--- src/rtl/bsg_clk_gen_pearl_tag_driver_pkg.sv ---
// Shared types and helpers for the serial bsg_tag driver feeding the clock-generator pearl.
// The header field order on the wire is start, len, data_not_reset, node id, then payload.
package bsg_clk_gen_pearl_tag_driver_pkg;

   typedef enum logic [3:0] {
      IDLE,
      INIT1,
      INIT0,
      START,
      LEN,
      DNR,
      NODE,
      PAY,
      GAP
   } tag_state_e;

   localparam int TAG_START_BITS = 1;
   localparam int TAG_DNR_BITS   = 1;

   function automatic int tag_packet_bits(input int els, input int lg_width, input int len);
      return TAG_START_BITS + lg_width + TAG_DNR_BITS + $clog2(els) + len;
   endfunction

   function automatic int tag_max3(input int a, input int b, input int c);
      int m;
      m = (a > b) ? a : b;
      return (m > c) ? m : c;
   endfunction

endpackage

--- src/rtl/bsg_clk_gen_pearl_tag_driver_shifter.sv ---
// Loadable LSB-first shift register with a companion down-counter of bits left in the field.
// The current wire bit is data_q[0]; next_bit_o looks one bit ahead so the caller can register it.
module bsg_clk_gen_pearl_tag_driver_shifter #(
   parameter int data_width_p = 15,
   parameter int cnt_width_p  = 7
) (
   input  logic                    clk_i,
   input  logic                    reset_n_i,
   input  logic                    load_i,
   input  logic [data_width_p-1:0] load_data_i,
   input  logic [cnt_width_p-1:0]  load_cnt_i,
   input  logic                    shift_i,
   output logic                    next_bit_o,
   output logic                    last_o
);

   logic [data_width_p-1:0] data_q;
   logic [data_width_p-1:0] data_shifted;
   logic [cnt_width_p-1:0]  cnt_q;

   always_ff @(posedge clk_i or negedge reset_n_i) begin
      if (!reset_n_i) begin
         data_q <= '0;
         cnt_q  <= '0;
      end else if (load_i) begin
         data_q <= load_data_i;
         cnt_q  <= load_cnt_i;
      end else if (shift_i) begin
         data_q <= data_shifted;
         cnt_q  <= cnt_q - cnt_width_p'(1);
      end
   end

   assign data_shifted = data_q >> 1;
   assign next_bit_o   = data_shifted[0];
   assign last_o       = (cnt_q == cnt_width_p'(1));

endmodule

--- src/rtl/bsg_clk_gen_pearl_tag_driver.sv ---
// Serial bsg_tag transmitter: emits either the tag-network init sequence or one framed
// packet, LSB-first, one bit per clk_i; state_q always names the field of the bit on the wire.
module bsg_clk_gen_pearl_tag_driver
   import bsg_clk_gen_pearl_tag_driver_pkg::*;
#(
   parameter int tag_els_p      = 16,
   parameter int tag_lg_width_p = 4,
   parameter int init_ones_p    = 64,
   parameter int init_zeros_p   = 16,
   localparam int lg_els_lp        = $clog2(tag_els_p),
   localparam int payload_width_lp = (2 ** tag_lg_width_p) - 1
) (
   input  logic                        clk_i,
   input  logic                        reset_n_i,
   input  logic                        v_i,
   output logic                        ready_o,
   input  logic                        init_i,
   input  logic [lg_els_lp-1:0]        node_id_i,
   input  logic                        data_not_reset_i,
   input  logic [tag_lg_width_p-1:0]   len_i,
   input  logic [payload_width_lp-1:0] payload_i,
   output logic                        tag_data_o,
   output logic                        done_o
);

   localparam int cnt_width_lp  = $clog2(tag_max3(init_ones_p, init_zeros_p, 2 ** tag_lg_width_p)) + 1;
   localparam int data_width_lp = tag_max3(payload_width_lp, tag_lg_width_p, lg_els_lp);

   tag_state_e                  state_q, state_d;
   logic                        tag_data_q, tag_data_d;
   logic                        ready_q;
   logic                        accept;
   logic [lg_els_lp-1:0]        node_q;
   logic                        dnr_q;
   logic [tag_lg_width_p-1:0]   len_q;
   logic [payload_width_lp-1:0] payload_q;

   logic                        sh_load, sh_shift, sh_next_bit, sh_last;
   logic [data_width_lp-1:0]    sh_load_data;
   logic [cnt_width_lp-1:0]     sh_load_cnt;

   assign accept = v_i & ready_q;

   // ready is registered so it stays low through reset and rises on the first edge after release.
   always_ff @(posedge clk_i or negedge reset_n_i) begin
      if (!reset_n_i) begin
         state_q    <= IDLE;
         tag_data_q <= 1'b0;
         ready_q    <= 1'b0;
         node_q     <= '0;
         dnr_q      <= 1'b0;
         len_q      <= '0;
         payload_q  <= '0;
      end else begin
         state_q    <= state_d;
         tag_data_q <= tag_data_d;
         ready_q    <= (state_d == IDLE);
         if (accept) begin
            node_q    <= node_id_i;
            dnr_q     <= data_not_reset_i;
            len_q     <= len_i;
            payload_q <= payload_i;
         end
      end
   end

   // Each transition also picks the first bit of the next field so tag_data_o stays a flop.
   always_comb begin
      state_d      = state_q;
      tag_data_d   = 1'b0;
      sh_load      = 1'b0;
      sh_shift     = 1'b0;
      sh_load_data = '0;
      sh_load_cnt  = '0;
      case (state_q)
         IDLE: begin
            if (accept) begin
               sh_load    = 1'b1;
               tag_data_d = 1'b1;
               if (init_i) begin
                  state_d     = INIT1;
                  sh_load_cnt = cnt_width_lp'(init_ones_p);
               end else begin
                  state_d     = START;
                  sh_load_cnt = cnt_width_lp'(1);
               end
            end
         end
         INIT1: begin
            if (sh_last) begin
               state_d     = INIT0;
               sh_load     = 1'b1;
               sh_load_cnt = cnt_width_lp'(init_zeros_p);
            end else begin
               sh_shift   = 1'b1;
               tag_data_d = 1'b1;
            end
         end
         INIT0: begin
            if (sh_last) begin
               state_d = IDLE;
               sh_load = 1'b1;
            end else begin
               sh_shift = 1'b1;
            end
         end
         START: begin
            state_d      = LEN;
            sh_load      = 1'b1;
            sh_load_data = data_width_lp'(len_q);
            sh_load_cnt  = cnt_width_lp'(tag_lg_width_p);
            tag_data_d   = len_q[0];
         end
         LEN: begin
            if (sh_last) begin
               state_d     = DNR;
               sh_load     = 1'b1;
               sh_load_cnt = cnt_width_lp'(1);
               tag_data_d  = dnr_q;
            end else begin
               sh_shift   = 1'b1;
               tag_data_d = sh_next_bit;
            end
         end
         DNR: begin
            state_d      = NODE;
            sh_load      = 1'b1;
            sh_load_data = data_width_lp'(node_q);
            sh_load_cnt  = cnt_width_lp'(lg_els_lp);
            tag_data_d   = node_q[0];
         end
         NODE: begin
            if (sh_last) begin
               sh_load = 1'b1;
               if (len_q != '0) begin
                  state_d      = PAY;
                  sh_load_data = data_width_lp'(payload_q);
                  sh_load_cnt  = cnt_width_lp'(len_q);
                  tag_data_d   = payload_q[0];
               end else begin
                  state_d     = GAP;
                  sh_load_cnt = cnt_width_lp'(1);
               end
            end else begin
               sh_shift   = 1'b1;
               tag_data_d = sh_next_bit;
            end
         end
         PAY: begin
            if (sh_last) begin
               state_d     = GAP;
               sh_load     = 1'b1;
               sh_load_cnt = cnt_width_lp'(1);
            end else begin
               sh_shift   = 1'b1;
               tag_data_d = sh_next_bit;
            end
         end
         GAP: begin
            state_d = IDLE;
            sh_load = 1'b1;
         end
         default: begin
            state_d = IDLE;
            sh_load = 1'b1;
         end
      endcase
   end

   bsg_clk_gen_pearl_tag_driver_shifter #(
      .data_width_p(data_width_lp),
      .cnt_width_p (cnt_width_lp)
   ) shifter (
      .clk_i      (clk_i),
      .reset_n_i  (reset_n_i),
      .load_i     (sh_load),
      .load_data_i(sh_load_data),
      .load_cnt_i (sh_load_cnt),
      .shift_i    (sh_shift),
      .next_bit_o (sh_next_bit),
      .last_o     (sh_last)
   );

   assign ready_o    = ready_q;
   assign tag_data_o = tag_data_q;
   assign done_o     = sh_last & ((state_q == INIT0) | (state_q == PAY) |
                                  ((state_q == NODE) & (len_q == '0)));

endmodule

--- config.mk ---
export PLATFORM = asap7
export DESIGN_NAME = bsg_clk_gen_pearl_tag_driver
export DESIGN_NICKNAME = d
export VERILOG_FILES = /design/src/rtl/bsg_clk_gen_pearl_tag_driver_pkg.sv /design/src/rtl/bsg_clk_gen_pearl_tag_driver_shifter.sv /design/src/rtl/bsg_clk_gen_pearl_tag_driver.sv
export SDC_FILE = /design/constraint.sdc
export NUM_CORES = 1
export LEC_CHECK = 0
export ABC_AREA = 1
export BUFFER_PORTS_ARGS = -buffer_cell BUFx2_ASAP7_75t_R
export CAP_MARGIN = 20
export CORE_MARGIN = 2
export CORE_UTILIZATION = 50
export CORNER = TC
export CTS_CLUSTER_SIZE = 28
export DETAILED_ROUTE_END_ITERATION = 12
export PLACE_DENSITY_LB_ADDON = 0.08
export SYNTH_ARGS = -nofsm -noshare
export SYNTH_HDL_FRONTEND = slang
export SYNTH_HIERARCHICAL = 1
export SYNTH_MINIMUM_KEEP_SIZE = 0
export SYNTH_SLANG_ARGS = --single-unit
--- constraint.sdc ---
# times in ps, capacitances in fF
create_clock -name clk_i -period 420 [get_ports clk_i]
set_input_delay 42 -clock clk_i [delete_from_list [all_inputs] [get_ports clk_i]]
set_output_delay 42 -clock clk_i [all_outputs]
set_load 0.5 [all_outputs]
==> metrics.md, run 1 <==
| Metric | Value |
|---|---|
| Outcome | `finished, final reports clean` |
| Drt first-iter violations | `60` |
| Crit. End Element | `primary output` |
| Die area | `180 sq um` |
| Post-Synthesis Cells | `304` |
| Post-CTS Setup Inserts | `0` |
| Worst Hold End | `len_q[0]$_DFFE_PN0P_` |
| Worst path slowest cell | `DFFASRHQNx1` |
| First-pass GRT wire length | `1.25 mm` |
| Vias | `2776` |
| Worst R2R Start | `state_q[3]$_DFF_PN0_` |
| Nets | `435` |
| M4 Wirelength | `53 um` |
| Post_cts resized | `0` |
| Die Y | `13.4 um` |
| Clock Sinks | `51` |
| Share of layout cells above drive strength 1 | `30.9%` |
| Clock Tree Root | `BUFx2` |
| Pin slew with the least headroom to its limit | `219 ps` |
| Gr ovfl total | `0` |
| Vias in the first global route | `2638` |
| Max incr delay on CP | `80 ps` |
| Final setup fails | `0` |
| Worst Hold Class | `in -> reg` |
| Post-DP HPWL | `573 um` |
| RD Place Congestion | `0.550` |
| I/O Pins | `31` |
| Clock Latency Late Sink | `61 ps` |
| Number of max-cap violations | `0` |
| FP Rows | `34` |
| Post-CTS Hold Buffers | `22` |
| Setup TNS | `0 ps` |
| Worst-path clk slew | `51 ps` |
| CTS max path bufs | `2` |
| P per Cell Area | `12700 nW/um^2` |
| Reg2reg setup slack | `44 ps` |
| Critical path launch point type | `register` |
| Routed WL | `736 um` |
| Mapped Avg Cell Area | `0.146 sq um` |
| Min Hold Slack | `4.42 ps` |
| Filler Cell Count | `495` |
| Die Wd | `13.4 um` |
| Core area | `85.8 sq um` |
| Max FO, Critical Path | `4` |
| Worst slew margin | `31.6%` |
| CP Cell Sequence | `NAND2x1 > NOR2x1 > AND4x1 > BUFx3 > NAND2x1 > NOR2x1 > OAI21x1 > OAI21x1 > BUFx2` |
| Reg-to-reg endpoint | `shifter/data_q[2]$_DFFE_PN0P_` |
| N_diodes | `0` |
| Via density | `5.83` |
| TritonCTS buffer count | `5` |
| Achievable Freq | `2.51 GHz` |
| Leakage | `34.0 nW` |
| H-tree depth | `2` |
| Avg WL per Cell | `1.55 um` |
| WHS Path Cells | `3` |
| Final hold vios | `0` |
| CP required | `378 ps` |
| CTS tree | `done` |
| Final Slew Violations | `0` |
| M2 Wirelength | `311 um` |
| Crit path kind | `reg -> out` |
| Ys Warns | `33` |
| RSZ-0062 raised after global routing | `false` |
| Remaining DRCs | `0` |
| Final period util | `94.9%` |
| M3 WL | `350 um` |
| Crit path DAT | `357 ps` |
| Worst Min Path Start | `len_i[0]` |
| Detail Route Antenna Nets | `0` |
| Pin count of the biggest net entering global routing | `52` |
| Synthesized area | `44.4 sq um` |
| Peak VDD IR | `0.00332 V` |
| Post-layout min period | `399 ps` |
| Total GRT Usage | `5.17%` |
| Layout area overhead | `18.0%` |
| Clock Skew | `7.15 ps` |
| Starting Density | `51.8%` |
| Worst Reg-to-Reg Cells | `9` |
| 1st-pass router iterations | `3` |
| I/O Buffers | `30` |
-- worst max-delay path by stage --
stage | slack (ps) | to | start
2_1_floorplan | 65 | shifter/cnt_q[5]$_DFFE_PN0P_ | shifter/cnt_q[2]$_DFFE_PN0P_
3_3_place_gp | 53 | shifter/cnt_q[3]$_DFFE_PN0P_ | state_q[3]$_DFF_PN0_
3_5_place_dp | 52 | shifter/cnt_q[5]$_DFFE_PN0P_ | state_q[3]$_DFF_PN0_
4_1_cts | 21 | done_o | shifter/cnt_q[2]$_DFFE_PN0P_
5_1_grt | 4 | done_o | shifter/cnt_q[2]$_DFFE_PN0P_
6_report | 21 | done_o | shifter/cnt_q[2]$_DFFE_PN0P_
-- per-stage QoR --
stage          instances  util [%]  power, W  worst slack [ps]  cell area (sq um)
3_3_place_gp         446      58.2  0.000600              52.8               50.0
6_report             476      61.1  0.000665              21.2               52.4
3_5_place_dp         446      58.2  0.000601              51.8               50.0
4_1_cts              476      61.1  0.000669              21.1               52.4
2_1_floorplan        353         -  0.000583              65.5               46.6
5_1_grt              476      61.1  0.000695              3.83               52.4
-- flip-flops by register name (all words and copies together) (netlist names) --
signal,count
dnr_q,1
shifter/cnt_q,7
state_q,4
len_q,4
ready_o,1
tag_data_o,1
node_q,4
payload_q,15
shifter/data_q,14
-- layer usage --
metal | global-route usage [%] | up-vias | part of all wire (%)
M7 | 0 | - | 0
M6 | 0 | 0 | 0
M5 | 1.33 | 0 | 2.7
M4 | 1.98 | 20 | 7.2
M3 | 9.93 | 107 | 48
M2 | 12.0 | 1518 | 42
M1 | - | 1131 | -
-- cell type report --
cell class	instances	area [sq um]	area share (%)
Inverter	41	2.00	3.81
Clock inverter	3	0.481	0.918
Clock buffer	5	0.365	0.696
Timing Repair Buffer	59	4.40	8.40
Tie cell	52	2.27	4.34
Tap cell	68	1.98	3.78
Multi-Input combinational cell	197	21.6	41.2
Sequential cell	51	19.3	36.9
-- placed cells by master (no fill, tap or decap), drive strengths merged, types with 5 or more instances in the layout --
cell type,n
OAI21,10
NOR2,64
BUF,64
TIEHI,51
AO21,29
AND2,16
DFFASRHQN,51
NOR3,6
NAND2,24
AO221,13
INV,43
OR3,7
AND3,5
-- report_power, final --
group	switching (W)	leakage, nW	internal (W)	total [W]
combinational	0.000208	25.2	0.000140	0.000348
sequential	0.0000562	8.18	0.000194	0.000250
clock	0.0000498	0.662	0.0000165	0.0000662
total	0.000314	34.0	0.000351	0.000665
-- critical path, delay by kind of cell, from the launching register on --
family	cells	cell delay, ps
AND/OR/NAND/NOR	5	126
AO/OA/AOI/OAI	2	36
buffers and inverters	2	53
flip-flops	1	80
No activity file was read; power rests on OpenSTA's default activity.
==> run 2: changes to the inputs <==
--- a/config.mk
+++ b/config.mk
@@ -14,6 +14,7 @@
 export CTS_CLUSTER_SIZE = 28
 export DETAILED_ROUTE_END_ITERATION = 12
 export PLACE_DENSITY_LB_ADDON = 0.08
+export RECOVER_POWER = 100
 export SYNTH_ARGS = -nofsm -noshare
 export SYNTH_HDL_FRONTEND = slang
 export SYNTH_HIERARCHICAL = 1
==> run 2 against run 1 <==
Against the previous run:
- cell area is 0.97% lower
- cell count stayed put
- utilization fell by 0.60 points
- combinational power shrank 1%
- largest cell class unchanged
- sequential cell count unchanged
- highest routed layer unchanged
- sequential power about the same
- global-route usage is the same
- clock power about the same
- largest power group unchanged
- non-clock buffer count is the same
- worst hold slack is essentially flat
- sequential share of layout area is 0.36 points higher
==> metrics.md, run 2 (synthesis gave the netlist of run 1 again) <==
| Metric | Value |
|---|---|
| Outcome | `finished, final reports clean` |
| Post-CTS Setup Inserts | `0 (unchanged)` |
| Peak VDD IR | `0.00329 V (-1.0%)` |
| P_sw | `0.000310 W (-1.2%)` |
| Detail Route Antenna Nets | `0 (unchanged)` |
| Clock Sinks | `51 (unchanged)` |
| Filler Cell Count | `500 (+1.0%)` |
| Worst Hold Class | `in -> reg` |
| Max incr delay on CP | `92 ps (+12 ps)` |
| Comb pwr share | `52.1% (-0.3 points)` |
| Setup TNS | `0 ps (unchanged)` |
| Final Slew Violations | `0 (unchanged)` |
| CTS tree | `done` |
| Share of layout cells above drive strength 1 | `29.4% (-1.5 points)` |
| Drt first-iter violations | `82 (+37%)` |
| First-pass GRT wire length | `1.25 mm (unchanged)` |
| Final setup fails | `0 (unchanged)` |
| Worst path slowest cell | `DFFASRHQNx1` |
| Biggest regs | `payload_q (15), shifter/data_q (14), shifter/cnt_q (7)` |
| Max reg flops | `15 (unchanged)` |
| Die Wd | `13.4 um (unchanged)` |
| Power share of the clock group | `10.1% (about the same)` |
| Critical path's most frequent cell | `NAND2x1` |
| Max FO, Critical Path | `18 (+14)` |
| WHS Path Cells | `3 (unchanged)` |
| Crit path DAT | `450 ps (+93 ps)` |
| P per Cell Area | `12700 nW/um^2 (about the same)` |
| CP Cell Sequence | `NAND2x1 > INVx1 > NAND2x1 > NAND2x1 > OA21x2 > OAI21x1 > BUFx3 > NOR2x2 > AO221x1` |
| Final hold vios | `0 (unchanged)` |
| Clock Skew | `7.19 ps (+0.0395 ps)` |
| Largest Register | `payload_q` |
| N_diodes | `0 (unchanged)` |
| Most frequent cells in the layout | `BUFx2, DFFASRHQNx1, TIEHIx1` |
| Placement Cell Area | `50.0 sq um (unchanged)` |
| Crit. End Element | `register` |
| Reg power frac | `37.8% (+0.2 points)` |
| Routed WL | `738 um (+0.27%)` |
| Remaining DRCs | `0 (unchanged)` |
| Gr ovfl total | `0 (unchanged)` |
| Multi-input gate area | `21.1 sq um (-2.0%)` |
| Die Y | `13.4 um (unchanged)` |
| RSZ-0062 raised after global routing | `false` |
| Worst slew margin | `31.8% (+0.22 points)` |
| Worst Hold End | `len_q[0]$_DFFE_PN0P_` |
| Die area | `180 sq um (unchanged)` |
| Clock Latency Late Sink | `61 ps (about the same)` |
| Final period util | `93.3% (-1.7 points)` |
| I/O Pins | `31 (unchanged)` |
| Clock Tree Root | `BUFx2` |
| Total GRT Usage | `5.17% (unchanged)` |
| I/O Buffers | `30 (unchanged)` |
| FP Rows | `34 (unchanged)` |
| Register area | `19.3 sq um (unchanged)` |
| Core area | `85.8 sq um (unchanged)` |
| Worst Reg-to-Reg Cells | `9 (unchanged)` |
| Nets | `435 (unchanged)` |
| Vias in the first global route | `2638 (unchanged)` |
| Avg WL per Cell | `1.55 um (+0.27%)` |
| Starting Density | `51.8% (unchanged)` |
| Leakage | `33.3 nW (-2.1%)` |
| Total power | `0.000659 W (-0.92%)` |
| Reg2reg setup slack | `28 ps (-15 ps)` |
| Pin slew with the least headroom to its limit | `218 ps (-0.692 ps)` |
| 1st-pass router iterations | `3 (unchanged)` |
| Via density | `5.80 (-0.47%)` |
| Fin area | `51.9 sq um (-0.97%)` |
| M3 WL | `348 um (-0.57%)` |
| Number of max-cap violations | `0 (unchanged)` |
| CP required | `478 ps (+100 ps)` |
| Layout area overhead | `16.8%` |
| CTS max path bufs | `2 (unchanged)` |
| Critical path launch point type | `register` |
| Post-DP HPWL | `573 um (unchanged)` |
| Internal power | `0.000349 W (-0.63%)` |
| Most common cell after layout, fill and taps aside | `BUFx2` |
| Achievable Freq | `2.55 GHz (+1.8%)` |
| H-tree depth | `2 (unchanged)` |
| Reg-to-reg endpoint | `shifter/data_q[2]$_DFFE_PN0P_` |
| Crit path kind | `reg -> reg` |
| RD Place Congestion | `0.550 (unchanged)` |
| Post-layout util | `60.5% (-0.60 points)` |
| Vias | `2763 (-0.47%)` |
| TritonCTS buffer count | `5 (unchanged)` |
| Worst R2R Start | `state_q[2]$_DFF_PN0_` |
| Switching Share | `47.0% (-0.15 points)` |
| Pin count of the biggest net entering global routing | `52 (unchanged)` |
| M4 Wirelength | `57 um (+7.5%)` |
| Worst-path clk slew | `51 ps (about the same)` |
| Worst Min Path Start | `len_i[0]` |
| Post-layout min period | `392 ps (-7.02 ps)` |
| M2 Wirelength | `313 um (+0.64%)` |
## run 2: cell types whose count changed in the layout (fill, tap and decap cells not counted)
cell     previous run  this run
BUFx2              57        60
BUFx3               7         4
INVx1              32        33
INVx3               4         3
NAND2x1            16        19
NAND2x2             8         5
NAND3x1             2         4
NAND3x2             2         0
## run 2: how the worst max path moves through the flow
stage | cells after the start | end | startpoint
3_3_place_gp | 11 | shifter/cnt_q[3]$_DFFE_PN0P_ | state_q[3]$_DFF_PN0_
3_5_place_dp | 9 | shifter/cnt_q[5]$_DFFE_PN0P_ | state_q[3]$_DFF_PN0_
5_1_grt | 9 | shifter/data_q[1]$_DFFE_PN0P_ | state_q[2]$_DFF_PN0_
6_report | 9 | shifter/data_q[2]$_DFFE_PN0P_ | state_q[2]$_DFF_PN0_
2_1_floorplan | 12 | shifter/cnt_q[5]$_DFFE_PN0P_ | shifter/cnt_q[2]$_DFFE_PN0P_
4_1_cts | 9 | done_o | shifter/cnt_q[2]$_DFFE_PN0P_
## run 2: routing by layer
metal  up-vias  part of all wire (%)  GRT usage (%)
M1        1133                     -              -
M2        1508                    42           12.0
M3         104                    47           9.93
M4          18                   7.7           1.98
M5           0                   2.6           1.33
M6           0                     0              0
M7           -                     0              0
## run 2: area by class of cell
cell class	instances	area share, %
repair buffers	59	8.40
flip-flops and latches	51	37.3
multi-input cells	197	40.7
clock inverters	3	0.927
well taps	68	3.82
inverters	41	3.79
tie cells	52	4.38
clock buffers	5	0.702
## run 2: what timing repair did
| action | CTS | global route |
|---|---|---|
| gates resized for setup | 0 | 0 |
| hold endpoints to repair | 22 | 0 |
| hold buffers | 22 | 0 |
| setup endpoints to repair | 0 | 0 |
## run 2: power by group through the flow
stage / clock network [W] / logic (W) / registers (W)
after floorplan: 0 / 0.000333 / 0.000250
after global placement: 0 / 0.000344 / 0.000256
after detailed placement: 0 / 0.000345 / 0.000256
after CTS: 0.0000680 / 0.000350 / 0.000251
after global routing: 0.0000714 / 0.000364 / 0.000254
final: 0.0000663 / 0.000343 / 0.000249
## run 2: metrics by stage
step                      hold WS, ps  std cells  worst slack, ps
final                            4.46        476             28.2
after global routing           0.0950        476             11.1
after CTS                        3.96        476             21.1
after detailed placement         66.7        446             51.8
after global placement           66.5        446             52.8
after floorplan                  20.8        353             65.5
## run 2: critical path, delay by kind of cell, from the launching register on
kind | cells | cell delay (ps)
AO/OA/AOI/OAI | 3 | 99
buffers and inverters | 2 | 58
flip-flops | 1 | 92
AND/OR/NAND/NOR | 4 | 132
==> run 3: changes to the inputs <==
--- a/config.mk
+++ b/config.mk
@@ -15,6 +15,8 @@
 export DETAILED_ROUTE_END_ITERATION = 12
 export PLACE_DENSITY_LB_ADDON = 0.08
 export RECOVER_POWER = 100
+export REMOVE_ABC_BUFFERS = 1
+export SETUP_SLACK_MARGIN = 40.0
 export SYNTH_ARGS = -nofsm -noshare
 export SYNTH_HDL_FRONTEND = slang
 export SYNTH_HIERARCHICAL = 1
==> run 3 against run 2 <==
Against the previous run:
- cell area increased by 1.4%
- clock power increased by 5.9%
- worst hold slack improved by 3.1 ps
- non-clock buffer count increased by 8
==> metrics.md, run 3 (synthesis gave the netlist of run 1 again) <==
| Metric | Value |
|---|---|
| Avg WL per Cell | `1.53 um (-1.3%)` |
| WHS Path Cells | `3 (unchanged)` |
| Reg-to-reg endpoint | `shifter/data_q[6]$_DFFE_PN0P_` |
| Max incr delay on CP | `74 ps (-19 ps)` |
| Grt peak-use layer | `M2` |
| Crit. End Element | `register` |
| Clock Skew | `6.28 ps (-0.910 ps)` |
| Core area | `85.8 sq um (unchanged)` |
| Max FO, Critical Path | `11 (-7)` |
| Crit path DAT | `439 ps (-10 ps)` |
| Most frequent cells in the layout | `BUFx2, NOR2x1, DFFASRHQNx1, TIEHIx1, INVx1` |
| 1st-pass router iterations | `4 (+1)` |
| Layout area overhead | `18.5%` |
| Achievable Freq | `2.61 GHz (+2.1%)` |
| Post-Layout Cell Count | `484 (+1.7%)` |
| Via density | `5.87 (+1.1%)` |
| Worst Reg-to-Reg Cells | `10 (+1)` |
| Peak VDD IR | `0.00450 V (+37%)` |
| Clock Latency Late Sink | `58 ps (-3 ps)` |
| Setup TNS | `0 ps (unchanged)` |
| RD Place Congestion | `0.551 (+0.24%)` |
| Biggest regs | `payload_q (15), shifter/data_q (14), shifter/cnt_q (7)` |
| Filler Cell Count | `484 (-3.2%)` |
| Min Hold Slack | `7.52 ps (+3.06 ps)` |
| Most common cell after layout, fill and taps aside | `BUFx2` |
| Final WS setup | `36.2 ps (+7.94 ps)` |
| Leakage | `34.9 nW (+4.6%)` |
| Nets | `443 (+1.8%)` |
| Total GRT Usage | `5.15% (-0.029 points)` |
| Crit path kind | `reg -> reg` |
| Detail Route Antenna Nets | `0 (unchanged)` |
| Pin count of the biggest net entering global routing | `52 (unchanged)` |
| Routed WL | `741 um (+0.41%)` |
| Share of layout cells above drive strength 1 | `30.5% (+1.1 points)` |
| Die Wd | `13.4 um (unchanged)` |
| Final setup fails | `0 (unchanged)` |
| CTS max path bufs | `2 (unchanged)` |
| Gr ovfl total | `0 (unchanged)` |
| Number of max-cap violations | `0 (unchanged)` |
| Crit path buffers/inverters | `2 (unchanged)` |
| Largest Register | `payload_q` |
| Post-DP HPWL | `528 um (-7.9%)` |
| Pin slew with the least headroom to its limit | `243 ps (+25.0 ps)` |
| CP Cell Sequence | `NAND2x1 > INVx1 > AND4x1 > NAND3x1 > NOR2x2 > NAND2x1 > BUFx6f > NOR2x1 > AND2x2 > AO221x1` |
| First-pass GRT wire length | `1.25 mm (about the same)` |
| Clock Sinks | `51 (unchanged)` |
| Drt first-iter violations | `63 (-23%)` |
| Grt M3 use | `9.77% (-0.17 points)` |
| Final Slew Violations | `0 (unchanged)` |
| Remaining DRCs | `0 (unchanged)` |
| Worst slew margin | `24.0% (-7.8 points)` |
| Worst Hold End | `len_q[0]$_DFFE_PN0P_` |
| TritonCTS buffer count | `5 (unchanged)` |
| Vias | `2839 (+2.8%)` |
| RSZ-0062 raised after global routing | `false` |
| P per Cell Area | `13000 nW/um^2 (+2.0%)` |
| Worst Min Path Start | `len_i[0]` |
| Worst Hold Class | `in -> reg` |
| Die Y | `13.4 um (unchanged)` |
| FP Rows | `34 (unchanged)` |
| Outcome | `finished, final reports clean` |
| Dpl cells | `444 (-0.45%)` |
| Critical path's most frequent cell | `NAND2x1` |
| H-tree depth | `2 (unchanged)` |
| M2 usage | `12.2% (+0.22 points)` |
| Clock Tree Root | `BUFx2` |
| I/O Buffers | `30 (unchanged)` |
| Final hold vios | `0 (unchanged)` |
| Critical path launch point type | `register` |
| Vias in the first global route | `2636 (-0.076%)` |
| N_diodes | `0 (unchanged)` |
| Worst-path clk slew | `47 ps (-4 ps)` |
| Starting Density | `51.8% (unchanged)` |
| Pre-CTS setup slack | `41.5 ps (-10.3 ps)` |
| Post-layout min period | `384 ps (-7.94 ps)` |
| Die area | `180 sq um (unchanged)` |
| Worst path slowest cell | `DFFASRHQNx1` |
| GR Util M4 | `1.58% (-0.40 points)` |
| I/O Pins | `31 (unchanged)` |
| Final period util | `91.4% (-1.9 points)` |
| Reg2reg setup slack | `36 ps (+8 ps)` |
| Crit path max-delay family | `simple AND/OR/NAND/NOR gates` |
| Worst R2R Start | `shifter/cnt_q[5]$_DFFE_PN0P_` |
| Max reg flops | `15 (unchanged)` |
| CP required | `476 ps (-2 ps)` |
| CTS tree | `done` |
[run 3: cell count changes in the layout (fill, tap and decap cells not counted), moves of 2 or more]
cell / previous run / this run
BUFx2: 60 / 62
BUFx3: 4 / 9
BUFx6f: 0 / 2
NAND2x1: 19 / 17
NAND2x2: 5 / 7
NOR2x1: 49 / 52
NOR2x2: 15 / 12
[run 3: cell type report]
cell class | count | area [sq um] | area share, %
clock inverter | 1 | 0.102 | 0.194
clock buffer | 7 | 0.612 | 1.16
inverter | 41 | 1.95 | 3.71
tap | 68 | 1.98 | 3.77
sequential | 51 | 19.3 | 36.7
timing repair buffer | 67 | 5.16 | 9.81
tie | 52 | 2.27 | 4.32
multi-input combinational | 197 | 21.2 | 40.3
[run 3: how the worst max path moves through the flow]
stage | from | to | slack, ps | cells after the start
floorplan | shifter/cnt_q[2]$_DFFE_PN0P_ | shifter/cnt_q[1]$_DFFE_PN0P_ | -37 | 9
global placement | state_q[3]$_DFF_PN0_ | shifter/data_q[4]$_DFFE_PN0P_ | 45 | 9
detailed placement | state_q[3]$_DFF_PN0_ | shifter/data_q[4]$_DFFE_PN0P_ | 42 | 9
CTS | shifter/cnt_q[2]$_DFFE_PN0P_ | done_o | 36 | 9
global route | shifter/cnt_q[2]$_DFFE_PN0P_ | shifter/data_q[13]$_DFFE_PN0P_ | 23 | 10
finish | shifter/cnt_q[5]$_DFFE_PN0P_ | shifter/data_q[6]$_DFFE_PN0P_ | 36 | 10
[run 3: worst register-to-register path, stage delays in order (launching register included)]
cell and delay [ps]:
DFFASRHQNx1 74, NAND2x1 23, INVx1 15, AND4x1 28, NAND3x1 40, NOR2x2 23
NAND2x1 59, BUFx6f 47, NOR2x1 21, AND2x2 21, AO221x1 31
[run 3: layer usage]
metal	vias up	wire length, um
M7	-	0
M6	0	0
M5	0	21
M4	22	61
M3	120	357
M2	1548	300
M1	1149	-
[run 3: per-stage QoR]
stage          area [sq um]  utilization [%]  power, W
2_1_floorplan          45.2                -  0.000547
3_3_place_gp           49.8             58.1  0.000597
3_5_place_dp           49.8             58.1  0.000599
4_1_cts                52.6             61.3  0.000677
5_1_grt                52.6             61.4  0.000712
6_report               52.6             61.4  0.000682
[run 3: timing repair]
action | CTS | global route
endpoints found under the hold margin | 22 | 0
resized for setup | 1 | 1
setup buffers | 4 | 6
hold buffers | 22 | 0
endpoints found under the setup margin | 16 | 18
pin swaps | 0 | 2
[run 3: power breakdown]
part	switching, W	internal, W	total [W]	leakage [nW]
clock network	0.0000460	0.0000241	0.0000702	0.776
logic	0.000215	0.000152	0.000367	25.9
registers	0.0000501	0.000194	0.000244	8.18
total	0.000311	0.000371	0.000682	34.9
